[src/rtl/cc_uart_tx.sv]
// -----------------------------------------------------------------------------
// cc_uart_tx
//   UART transmitter. Accepts one parallel word per tx_start handshake while
//   idle and serialises it as: start bit (0), DATA_BITS data bits LSB first,
//   optional parity bit, STOP_BITS stop bits (1). Every bit lasts exactly
//   CLKS_PER_BIT = CLK_FREQ / BAUD_RATE clock cycles.
//
// Parameters
//   CLK_FREQ   system clock frequency in Hz
//   BAUD_RATE  serial bit rate (CLK_FREQ / BAUD_RATE must be >= 2)
//   DATA_BITS  data bits per frame, 5..8 (tx_data[DATA_BITS-1:0] is sent)
//   PARITY     0 = none, 1 = even, 2 = odd
//   STOP_BITS  1 or 2
//
// Ports
//   clk       system clock
//   rst       synchronous active-high reset
//   tx_data   word to send, sampled only in the accept cycle
//   tx_start  send request, accepted only while idle
//   tx_out    serial line, idles high (registered)
//   tx_busy   high from the accept edge until the frame-end edge (registered)
//   tx_done   one-cycle pulse at frame end (registered)
// -----------------------------------------------------------------------------
module cc_uart_tx #(
    parameter int CLK_FREQ  = 50_000_000,
    parameter int BAUD_RATE = 115_200,
    parameter int DATA_BITS = 8,
    parameter int PARITY    = 0,
    parameter int STOP_BITS = 1
) (
    input  logic       clk,
    input  logic       rst,
    input  logic [7:0] tx_data,
    input  logic       tx_start,
    output logic       tx_out,
    output logic       tx_busy,
    output logic       tx_done
);

    localparam int CLKS_PER_BIT = CLK_FREQ / BAUD_RATE;
    localparam int CNT_W        = $clog2(CLKS_PER_BIT + 1);

    localparam logic [CNT_W-1:0] BAUD_LAST = CNT_W'(CLKS_PER_BIT - 1);
    localparam logic [2:0]       DATA_LAST = 3'(DATA_BITS - 1);
    localparam logic [2:0]       STOP_LAST = 3'(STOP_BITS - 1);

    typedef enum logic [2:0] {
        ST_IDLE,
        ST_START,
        ST_DATA,
        ST_PARITY,
        ST_STOP
    } state_t;

    state_t           state_reg;
    logic [CNT_W-1:0] baud_cnt_reg;
    logic [2:0]       bit_cnt_reg;
    logic [7:0]       shift_reg;
    logic             parity_reg;
    logic             tx_out_reg;
    logic             tx_busy_reg;
    logic             tx_done_reg;

    // Bits above DATA_BITS are forced to zero so they neither reach the line
    // nor contribute to the parity bit.
    logic [7:0] data_masked;

    genvar gi;
    generate
        for (gi = 0; gi < 8; gi++) begin : g_mask
            assign data_masked[gi] = tx_data[gi] & (gi < DATA_BITS);
        end
    endgenerate

    // Even parity = XOR of the data bits; odd parity is its complement.
    logic parity_next;
    assign parity_next = (^data_masked) ^ (PARITY == 2);

    logic bit_end;
    assign bit_end = (baud_cnt_reg == BAUD_LAST);

    always_ff @(posedge clk) begin
        if (rst) begin
            state_reg    <= ST_IDLE;
            baud_cnt_reg <= '0;
            bit_cnt_reg  <= '0;
            shift_reg    <= '0;
            parity_reg   <= 1'b0;
            tx_out_reg   <= 1'b1;
            tx_busy_reg  <= 1'b0;
            tx_done_reg  <= 1'b0;
        end else begin
            tx_done_reg <= 1'b0;
            case (state_reg)
                ST_IDLE: begin
                    // Start bit goes out directly from the accept edge.
                    if (tx_start) begin
                        shift_reg    <= data_masked;
                        parity_reg   <= parity_next;
                        state_reg    <= ST_START;
                        tx_out_reg   <= 1'b0;
                        tx_busy_reg  <= 1'b1;
                        baud_cnt_reg <= '0;
                        bit_cnt_reg  <= '0;
                    end
                end
                ST_START: begin
                    if (bit_end) begin
                        baud_cnt_reg <= '0;
                        state_reg    <= ST_DATA;
                        tx_out_reg   <= shift_reg[0];
                    end else begin
                        baud_cnt_reg <= baud_cnt_reg + 1'b1;
                    end
                end
                ST_DATA: begin
                    if (bit_end) begin
                        baud_cnt_reg <= '0;
                        if (bit_cnt_reg == DATA_LAST) begin
                            bit_cnt_reg <= '0;
                            if (PARITY != 0) begin
                                state_reg  <= ST_PARITY;
                                tx_out_reg <= parity_reg;
                            end else begin
                                state_reg  <= ST_STOP;
                                tx_out_reg <= 1'b1;
                            end
                        end else begin
                            // Shift register head is the bit on the line;
                            // the next bit is the one just above it.
                            bit_cnt_reg <= bit_cnt_reg + 1'b1;
                            shift_reg   <= shift_reg >> 1;
                            tx_out_reg  <= shift_reg[1];
                        end
                    end else begin
                        baud_cnt_reg <= baud_cnt_reg + 1'b1;
                    end
                end
                ST_PARITY: begin
                    if (bit_end) begin
                        baud_cnt_reg <= '0;
                        state_reg    <= ST_STOP;
                        tx_out_reg   <= 1'b1;
                    end else begin
                        baud_cnt_reg <= baud_cnt_reg + 1'b1;
                    end
                end
                ST_STOP: begin
                    if (bit_end) begin
                        baud_cnt_reg <= '0;
                        if (bit_cnt_reg == STOP_LAST) begin
                            bit_cnt_reg <= '0;
                            state_reg   <= ST_IDLE;
                            tx_busy_reg <= 1'b0;
                            tx_done_reg <= 1'b1;
                        end else begin
                            bit_cnt_reg <= bit_cnt_reg + 1'b1;
                        end
                    end else begin
                        baud_cnt_reg <= baud_cnt_reg + 1'b1;
                    end
                end
                default: begin
                    state_reg   <= ST_IDLE;
                    tx_out_reg  <= 1'b1;
                    tx_busy_reg <= 1'b0;
                end
            endcase
        end
    end

    assign tx_out  = tx_out_reg;
    assign tx_busy = tx_busy_reg;
    assign tx_done = tx_done_reg;

endmodule

[config.mk]
export PLATFORM = ihp-sg13g2
export DESIGN_NAME = cc_uart_tx
export DESIGN_NICKNAME = d
export VERILOG_FILES = /design/src/rtl/cc_uart_tx.sv
export SDC_FILE = /design/constraint.sdc
export NUM_CORES = 1
export LEC_CHECK = 0
export BUFFER_PORTS_ARGS = -buffer_cell sg13g2_buf_1
export CAP_MARGIN = 40
export CORE_ASPECT_RATIO = 1.2
export CORE_MARGIN = 20
export CORE_UTILIZATION = 59
export CTS_BUF_LIST = sg13g2_buf_16
export CTS_CLUSTER_SIZE = 6
export DETAILED_ROUTE_END_ITERATION = 10
export GPL_ROUTABILITY_DRIVEN = 0
export GPL_TIMING_DRIVEN = 0
export PLACE_DENSITY = 0.81
export SLEW_MARGIN = 20
export SYNTH_ARGS = -nofsm -noshare
export SYNTH_HDL_FRONTEND = slang
export SYNTH_SLANG_ARGS = --single-unit
[constraint.sdc]
create_clock -name clk -period 1.3 [get_ports clk]
set_input_delay 0.325 -clock clk [delete_from_list [all_inputs] [get_ports clk]]
set_output_delay 0.325 -clock clk [all_outputs]
set_load 0.005 [all_outputs]
==> flow_summary.toml, run 1 <==
[layout]
seqCellArea_mm2 = 0.00128
final_area_mm2 = 0.00340
fin_cells = 224
n_antenna_cell = 0
syn_to_final_growth_pct = 23.4
n_fill_cell = 181
nets = 235
multi_input_area_mm2 = 0.00136
largest_reg_flops = 9
drive_gt1_share_pct = 12.1

[clock_network]
cts-root-buf = "buf_16"
hold_buffers = 0
numCtsBuffers = 5
ctsHtreeMaxLevel = 2
clk_latency_ns = 0.13
cts_tree = "done"
clock-sinks = 26
cts_buffer_depth = 2
clk_pin_slew_ns = 0.02

[sta]
slew-limit-headroom_pct = 86.4
setup_viol = 0
final.min_clock_period_ns = 1.25
max_freq_mhz = 797
setup_slack_ns = 0.0450
skew_ns = 0.000916
slew_viol_final = 0
hold_viol_final = 0
min_period_over_period_pct = 96.5
final.setup.tns_ns = 0
drv_fanout = 0
tightest_slew_ns = 0.342

[synth]
yosysWarnings = 1
netlist_top_cells_area = "dfrbpq_1, nor2_1, nor3_1"
synth_top_area_share_pct = 46.2
netlist.top_cell.by_area = "dfrbpq_1"
yosysSeqAreaShare_pct = 46.2
synth_area_mm2 = 0.00275
ys_types = 31
netlist_instances = 171
syn_avg_cell_area_um2 = 16.1
ys_seq_elements = 26

[route]
via_count = 1332
dr_wl_metal3_um = 1710
routed_wl_um = 4840
drc = 0
metal4RoutedLength_um = 322
wl_metal2_um = 2820
viasPerCell = 5.95
wl_per_cell_um = 21.6
ant_nets = 0
drtIter0Drc = 179
first_pass_iters = 4

[die]
start_util_pct = 61.9
fp.dieArea_mm2 = 0.0118
io_pins = 14
rows = 19
die_w_um = 102
n_tap_cell = 0
die_h_um = 115
core-area_mm2 = 0.00445

[critical_path]
r2r-end = "baud_cnt_reg[4]$_SDFFE_PP0P_"
r2r_setup_slack_ns = 0.05
reg2reg_from = "state_reg[0]$_SDFFE_PP0P_"
startpoint_type = "flip-flop"
critPathMaxFanout = 8
path_class = "reg2reg"
r2r_cells = 8
cp_data_arrival_time_ns = 1.27
required_ns = 1.31
end_kind = "flip-flop"

[placement]
place_ws_ns = -0.170
placedCellCount = 214
place_hpwl_um = 3560
placed_area_mm2 = 0.00307
portBuffers = 13

[power_and_ir_drop]
comb_power_share_pct = 6.6
clockPowerShare_pct = 38.2
powerDensity_mw_per_mm2 = 609
p_int_w = 0.00175
p_sw_share_pct = 15.4
fin_total_pwr_w = 0.00207
ir_worst_vdd_v = 0.0113
leakage_nw = 90.7
seq_power_share_pct = 55.2
switching_power_w = 0.000318

[global_routing]
grt.total_usage_pct = 6.31
grt_max_degree = 9
grt_pass1_vias = 1276
antenna_found_initial = 0
overflow = 0
grt_pass1_wl_um = 8010

[worst_hold_path]
min-delay-start = "shift_reg[7]$_SDFFE_PP0P_"
hold_path_end = "shift_reg[7]$_SDFFE_PP0P_"
hp-class = "reg2reg"
holdPathStages = 2

[run]
cap_violations = 0

[run_status]
outcome = "completed"
[layer usage]
metal	part of all wire, %	GRT usage [%]
Metal5	0	0
Metal4	6.6	0.437
Metal3	35	7.14
Metal2	58	19.9
[layout make-up]
class                      count  area share, %
timing repair buffer          22           5.45
buffer                         7           3.95
clock buffer                   5           6.67
inverter                       3          0.481
tie                           26           5.55
clock inverter                 2          0.320
sequential                    26           37.6
multi-input combinational    133           40.0
[timing repair]
action / 4_1_cts / 5_1_grt
hold endpoints to repair: 0 / 0
gates resized for setup: 5 / 11
setup buffers: 3 / 1
endpoints found under the setup margin: 16 / 17
pin swaps: 2 / 3
[worst max-delay path, stage by stage (launching register included)]
cell,delay (ns)
dfrbpq_2,0.21
buf_16,0.09
buf_4,0.09
o21ai_1,0.14
buf_1,0.12
and3_2,0.17
nand4_1,0.14
xor2_1,0.13
nor2_1,0.05
[synthesized netlist by cell type (all sizes together)]
library cell	count
nand4	4
xor2	2
a21o	1
nor4	3
or4	2
nand3b	3
tiehi	1
buf	8
and4	1
nor3	15
nor2b	3
inv	3
nand3	2
nand2	10
a221oi	3
mux2	7
a21oi	10
a22oi	3
xnor2	5
nor2	33
and3	2
dfrbpq	26
and2	8
nand2b	5
o21ai	9
or2	2
[worst max-delay path by stage]
stage	from	endpoint	slack (ns)	cells after the start
after global placement	tx_start	baud_cnt_reg[7]$_SDFFE_PP0P_	-0.04	6
after detailed placement	state_reg[0]$_SDFFE_PP0P_	baud_cnt_reg[7]$_SDFFE_PP0P_	-0.17	7
after CTS	state_reg[1]$_SDFFE_PP0P_	shift_reg[6]$_SDFFE_PP0P_	0.01	9
after global routing	state_reg[0]$_SDFFE_PP0P_	baud_cnt_reg[4]$_SDFFE_PP0P_	-0.02	8
final	state_reg[0]$_SDFFE_PP0P_	baud_cnt_reg[4]$_SDFFE_PP0P_	0.05	8
after floorplan	state_reg[0]$_SDFFE_PP0P_	baud_cnt_reg[7]$_SDFFE_PP0P_	0.18	6
[placed cells by master, fill, tap and decap left out, types with 2 or more instances in the layout]
cell / synthesis / final
buf_2: 2 / 2
inv_1: 3 / 5
nand3b_1: 3 / 3
o21ai_1: 9 / 9
and2_1: 8 / 7
buf_16: 2 / 7
buf_1: 4 / 21
xnor2_1: 5 / 5
nand4_1: 4 / 4
nor3_2: 0 / 3
buf_4: 0 / 4
or4_1: 2 / 2
a21oi_1: 10 / 8
tiehi: 1 / 26
nand2b_1: 5 / 5
mux2_1: 7 / 7
nor2_1: 32 / 32
nand2_1: 10 / 9
dfrbpq_1: 26 / 24
nand3_1: 2 / 2
nor2b_1: 3 / 3
dfrbpq_2: 0 / 2
nor4_1: 2 / 2
a22oi_1: 3 / 3
a221oi_1: 3 / 3
nor3_1: 15 / 12
xor2_1: 2 / 2
a21oi_2: 0 / 2
[power groups by stage]
stage	Combinational [W]	Clock, W	Sequential [W]
after floorplan	0.0000941	0	0.00114
final	0.000137	0.000792	0.00114
after CTS	0.000131	0.000806	0.00114
after detailed placement	0.000127	0	0.00115
after global routing	0.000153	0.000832	0.00114
after global placement	0.000121	0	0.00115
[cells by family (layout without fill, tap and decap cells)]
| logic type | count (synthesis) | count (layout) | share of synthesized area, % |
|---|---|---|---|
| compound gates | 26 | 26 | 9.48 |
| xor+xnor | 7 | 7 | 3.69 |
| buf+inv | 11 | 39 | 5.60 |
| flops | 26 | 26 | 46.2 |
| mux | 7 | 7 | 4.61 |
| other cells | 1 | 26 | 0.264 |
| simple gates | 93 | 93 | 30.1 |
[stage by stage]
step	utilization, %	hold slack [ns]
6_report	76.4	0.299
5_1_grt	76.4	0.322
4_1_cts	75.5	0.301
3_5_place_dp	69.0	0.294
3_3_place_gp	68.1	0.287
2_1_floorplan	-	0.273
Power figures use the tool's default switching activity.
==> run 2, diff against run 1 <==
- ABC_AREA: unset -> 1
==> run 2 against run 1 <==
Final area rose by 0.16%. Sequential power grew 35%. Clock skew grew 0.00079 ns. First-iteration DRC count decreased by 72%. Count of clock-buffer cells in the layout did not move. Critical path depth is 5 higher. Critical endpoint is now shift_reg[3]$_SDFFE_PP0P_. Largest cell class unchanged.
==> flow_summary.toml, run 2 <==
[run_status]
outcome = "completed"

[die]
rows = 19
n_tap_cell = 0
core-area_mm2 = 0.00445
start_util_pct = 61.6
io_pins = 14
die_h_um = 115
fp.dieArea_mm2 = 0.0117
die_w_um = 102

[route]
routed_wl_um = 4750
drtIter0Drc = 51
first_pass_iters = 4
ant_nets = 0
drc = 0
viasPerCell = 5.12
wl_per_cell_um = 18.0
via_count = 1346

[sta]
final.min_clock_period_ns = 1.25
setup_viol = 0
max_freq_mhz = 801
drv_fanout = 0
skew_ns = 0.00171
hold_viol_final = 0
slew_viol_final = 0
tightest_slew_ns = 0.332
min_period_over_period_pct = 96.1
slew-limit-headroom_pct = 86.8
hold_slack_ns = 0.293

[synth]
synth_commonest_cells = "nand2_1, nor2_1, dfrbpq_1, a21oi_1, inv_1"
syn_avg_cell_area_um2 = 13.3
ys.flop_type = "dfrbpq_1"
yosysSeqAreaShare_pct = 46.5
netlist.top_cell.by_area = "dfrbpq_1"
ys_types = 22
yosysWarnings = 1
synth_top_area_share_pct = 46.5
netlist_top_cells_area = "dfrbpq_1, nand2_1, nor2_1"
synth_area_mm2 = 0.00274
synth_most_common_cell = "nand2_1"
ys_seq_elements = 26
netlist_instances = 206

[critical_path]
end_kind = "flip-flop"
critPathMaxFanout = 8
path_class = "reg2reg"
required_ns = 1.32
cp_slowest_cell = "dfrbpq_1"
path_cells = "inv_1, nor3_1, nand3_1, buf_4, buf_4, nand2_1, nand2_2, nor2_2, buf_8, buf_4, nand2_1, nand2_1, nor2_1"
cp_top_family = "simple AND/OR/NAND/NOR gates"
path_buf_inv = 5
cp_slowest_stage_delay_ns = 0.18
cp_data_arrival_time_ns = 1.27
startpoint_type = "flip-flop"
r2r_setup_slack_ns = 0.05

[global_routing]
grt_pass1_wl_um = 7390
grt.total_usage_pct = 5.89
antenna_found_initial = 0
grt_max_degree = 9
overflow = 0
grt_pass1_vias = 1290

[clock_network]
ctsHtreeMaxLevel = 2
clk_latency_ns = 0.14
numCtsBuffers = 5
cts_tree = "done"
clk_pin_slew_ns = 0.02
cts-root-buf = "buf_16"
clock-sinks = 26
cts_buffer_depth = 2

[power_and_ir_drop]
powerDensity_mw_per_mm2 = 1100
leakage_nw = 80.8
fin_total_pwr_w = 0.00374
ir_worst_vdd_v = 0.0214

[placement]
placedCellCount = 249
place_hpwl_um = 3460
portBuffers = 13

[layout]
fin_cells = 263
n_antenna_cell = 0
nets = 274
syn_to_final_growth_pct = 24.3
drive_gt1_share_pct = 12.9
layout_commonest_cell = "nand2_1"
largest_reg_flops = 9
most-common-layout-cells = "nand2_1, nor2_1, tiehi"

[worst_hold_path]
hp-class = "reg2reg"

[run]
cap_violations = 0
run 2: cell count changes in the layout (fill, tap and decap cells not counted), moves of 4 or more:
cell     change
a21oi_1     +13
and2_1       -7
inv_1       +11
inv_2        +4
mux2_1       -7
nand2_1     +39
nand3_1      +5
nand4_1      -4
nor2_1       +6
nor2_2       +6
nor2b_1      +6
o21ai_1      -6
xnor2_1      -4
run 2: repair_timing:
item	4_1_cts	5_1_grt
resized for setup	7	13
setup buffers	1	6
hold endpoints to repair	0	0
setup endpoints to repair	9	18
pin swaps	2	4
hold buffers	0	0
run 2: power by group:
| part | total (W) | switching [W] | internal (W) |
|---|---|---|---|
| logic | 0.00140 | 0.000844 | 0.000552 |
| registers | 0.00154 | 0.000113 | 0.00143 |
| clock network | 0.000801 | 0.000237 | 0.000565 |
| total | 0.00374 | 0.00119 | 0.00255 |
run 2: final cells by class:
type                            instances  area (um^2)
Buffer                                  4         52.6
Clock buffer                            5          227
Clock inverter                          2         10.9
Fill cell                             219         1040
Inverter                               18          105
Multi-Input combinational cell        157         1320
Sequential cell                        26         1280
Tie cell                               26          189
Timing Repair Buffer                   25          214
run 2: worst paths after layout:
check | startpoint | end | cells after the start
min | baud_cnt_reg[5]$_SDFFE_PP0P_ | baud_cnt_reg[5]$_SDFFE_PP0P_ | 2
min reg2reg | baud_cnt_reg[5]$_SDFFE_PP0P_ | baud_cnt_reg[5]$_SDFFE_PP0P_ | 2
max reg2reg | baud_cnt_reg[8]$_SDFFE_PP0P_ | shift_reg[3]$_SDFFE_PP0P_ | 13
max | baud_cnt_reg[8]$_SDFFE_PP0P_ | shift_reg[3]$_SDFFE_PP0P_ | 13
run 2: per-stage QoR:
step	setup WS (ns)	utilization (%)	setup TNS, ns	area, um^2
after floorplan	0.220	-	0	2920
after global placement	-0.0205	67.8	-0.0371	3010
after detailed placement	-0.237	68.6	-1.34	3050
after CTS	0.00270	74.6	0	3320
after global routing	-0.0256	76.5	-0.0976	3400
final	0.0513	76.5	0	3400
run 2: kinds of logic after synthesis:
| family | count (synthesis) | synth area share, % |
|---|---|---|
| AND/OR/NAND/NOR | 131 | 38.5 |
| flip-flops | 26 | 46.5 |
| AO/OA/AOI/OAI | 25 | 8.48 |
| buffers and inverters | 22 | 5.70 |
| XOR/XNOR | 1 | 0.530 |
| other | 1 | 0.265 |
run 2: worst register-to-register path, delay by kind of cell, from the launching register on:
kind	cells	stage delay (ns)
AND/OR/NAND/NOR	8	0.52
flip-flops	1	0.18
buffers and inverters	5	0.42
run 2: per-layer routing:
metal / track usage, % / routed length, um / vias up / part of all wire (%)
Metal1: - / - / 761 / -
Metal2: 17.0 / 2800 / 558 / 59
Metal3: 8.05 / 1790 / 27 / 38
Metal4: 0 / 152 / 0 / 3.2
Metal5: 0 / 0 / - / 0
==> run 3, diff against run 2 <==
- CAP_MARGIN: 40 -> 20
- SETUP_SLACK_MARGIN: unset -> 0.2
==> run 3 against run 2 <==
Register-to-register slack better by 0.03 ns. Routed wire length up 29%. Critical endpoint unchanged. Highest routed layer unchanged. Clock skew about the same. Global-route usage up 0.92 points. First-iteration DRC count up 100%. Core utilization up 11 points. Flip-flop and latch count unchanged. Hold slack better by 0.0068 ns. Via count up 21%. Clock power up 1%.
==> flow_summary.toml, run 3 (synthesis gave the netlist of run 2 again) <==
[layout]
largest_reg_flops = 9
most-common-layout-cells = "buf_1, nand2_1, nor2_1, tiehi, a21oi_1"
seqCellArea_mm2 = 0.00129
layout_commonest_cell = "buf_1"
drive_gt1_share_pct = 25.6
multi_input_area_mm2 = 0.00146
syn_to_final_growth_pct = 42.6
n_antenna_cell = 0
n_fill_cell = 150
nets = 308

[clock_network]
hold_buffers = 0
clock-sinks = 26
clk_pin_slew_ns = 0.02
cts_buffer_depth = 2
ctsHtreeMaxLevel = 2
cts_tree = "done"
clk_latency_ns = 0.14
cts-root-buf = "buf_16"
numCtsBuffers = 5

[sta]
final.min_clock_period_ns = 1.22
tightest_slew_ns = 0.391
hold_viol_final = 0
slew_viol_final = 0
hold_slack_ns = 0.300
final.setup.tns_ns = 0
max_freq_mhz = 822
skew_ns = 0.00203
drv_fanout = 0
setup_viol = 0
min_period_over_period_pct = 93.6
rsz0062_at_grt = "yes"
slew-limit-headroom_pct = 84.4

[critical_path]
reg2reg_from = "state_reg[1]$_SDFFE_PP0P_"
path_class = "reg2reg"
startpoint_type = "flip-flop"
cp_data_arrival_time_ns = 1.24
crit_path_frequent_cell = "nor2_2"
path_cells = "inv_2, nor3_2, buf_8, inv_8, nor2_2, nor2_2, nor2_2, buf_8, buf_16, nand2_2, nand2_2, nor2_2"
required_ns = 1.32
r2r_cells = 12
cp_slowest_stage_delay_ns = 0.21
critPathMaxFanout = 8
end_kind = "flip-flop"
r2r-end = "shift_reg[3]$_SDFFE_PP0P_"
cp_slowest_cell = "dfrbpq_2"
r2r_setup_slack_ns = 0.08

[route]
highest_layer = "Metal4"
dr_wl_metal3_um = 2120
viasPerCell = 5.50
ant_nets = 0
routed_wl_um = 6100
drtIter0Drc = 102
drc = 0
first_pass_iters = 4
metal4RoutedLength_um = 705
wl_per_cell_um = 20.5
wl_metal2_um = 3270
via_count = 1634

[die]
fp.dieArea_mm2 = 0.0117
start_util_pct = 61.6
rows = 19
die_w_um = 102
io_pins = 14
die_h_um = 115
core-area_mm2 = 0.00445
n_tap_cell = 0

[global_routing]
overflow = 0
antenna_found_initial = 0
grt_pass1_wl_um = 8550
grt_max_degree = 9
grt_pass1_vias = 1425
grt.total_usage_pct = 6.82

[worst_hold_path]
hp-class = "reg2reg"
holdPathStages = 2
min-delay-start = "tx_busy$_SDFFE_PP0P_"
hold_path_end = "tx_busy$_SDFFE_PP0P_"

[placement]
portBuffers = 13
place_hpwl_um = 3460

[power_and_ir_drop]
powerDensity_mw_per_mm2 = 1130
ir_worst_vdd_v = 0.0119
leakage_nw = 65.8

[run]
cap_violations = 0

[run_status]
outcome = "completed"
[run 3: changes by cell type in the layout (fill, tap and decap cells not counted), moves of 2 or more]
cell,previous run,this run
buf_1,23,51
buf_2,1,4
buf_4,3,1
buf_8,2,6
dfrbpq_1,21,18
dfrbpq_2,5,8
inv_1,16,14
nand2_1,48,36
nand2_2,4,16
nor2_1,38,26
nor2_2,7,19
nor3_1,9,3
nor3_2,2,8
[run 3: final cells by class]
type	instances	area share, %
Clock inverter	2	0.279
Inverter	18	3.16
Buffer	4	1.35
Clock buffer	5	5.81
Multi-Input combinational cell	157	37.4
Tie cell	26	4.83
Sequential cell	26	33.0
Timing Repair Buffer	59	14.2
[run 3: per-layer routing]
| metal | GRT usage [%] | up-vias |
|---|---|---|
| Metal5 | 0 | - |
| Metal2 | 20.4 | 719 |
| Metal3 | 8.85 | 84 |
| Metal1 | - | 831 |
| Metal4 | 0 | 0 |
[run 3: how the worst max path moves through the flow]
| stage | endpoint | depth (start not counted) | startpoint | slack (ns) |
|---|---|---|---|---|
| 2_1_floorplan | shift_reg[3]$_SDFFE_PP0P_ | 10 | state_reg[1]$_SDFFE_PP0P_ | 0.22 |
| 3_3_place_gp | shift_reg[3]$_SDFFE_PP0P_ | 10 | state_reg[1]$_SDFFE_PP0P_ | -0.02 |
| 3_5_place_dp | shift_reg[3]$_SDFFE_PP0P_ | 13 | baud_cnt_reg[4]$_SDFFE_PP0P_ | -0.24 |
| 4_1_cts | shift_reg[3]$_SDFFE_PP0P_ | 14 | baud_cnt_reg[6]$_SDFFE_PP0P_ | 0.15 |
| 5_1_grt | bit_cnt_reg[2]$_SDFFE_PP0P_ | 12 | state_reg[1]$_SDFFE_PP0P_ | 0.02 |
| 6_report | shift_reg[3]$_SDFFE_PP0P_ | 12 | state_reg[1]$_SDFFE_PP0P_ | 0.08 |
[run 3: worst max-delay path, delay by kind of cell (launching register included)]
kind	cells	cell delay (ns)
and+or+nand+nor	7	0.50
buffers and inverters	5	0.39
DFF	1	0.21
[run 3: what timing repair did]
action                                  CTS  global route
pin swaps                                17            24
setup buffers                            25            16
endpoints found under the setup margin   23            24
hold endpoints to repair                  0             0
gates resized for setup                  41            31
[run 3: through the flow]
| stage | area, um^2 | cells | power (W) | setup WS, ns | utilization (%) |
|---|---|---|---|---|---|
| finish | 3900 | 297 | 0.00440 | 0.0837 | 87.8 |
| global route | 3900 | 297 | 0.00462 | 0.0192 | 87.8 |
| CTS | 3640 | 281 | 0.00396 | 0.154 | 81.8 |
| detailed placement | 3050 | 249 | 0.00277 | -0.237 | 68.6 |
| global placement | 3010 | 244 | 0.00271 | -0.0205 | 67.8 |
| floorplan | 2920 | 231 | 0.00248 | 0.220 | - |
[run 3: power breakdown]
part	internal (W)	switching (W)
Sequential	0.00143	0.000112
Combinational	0.000921	0.00112
Clock	0.000565	0.000244
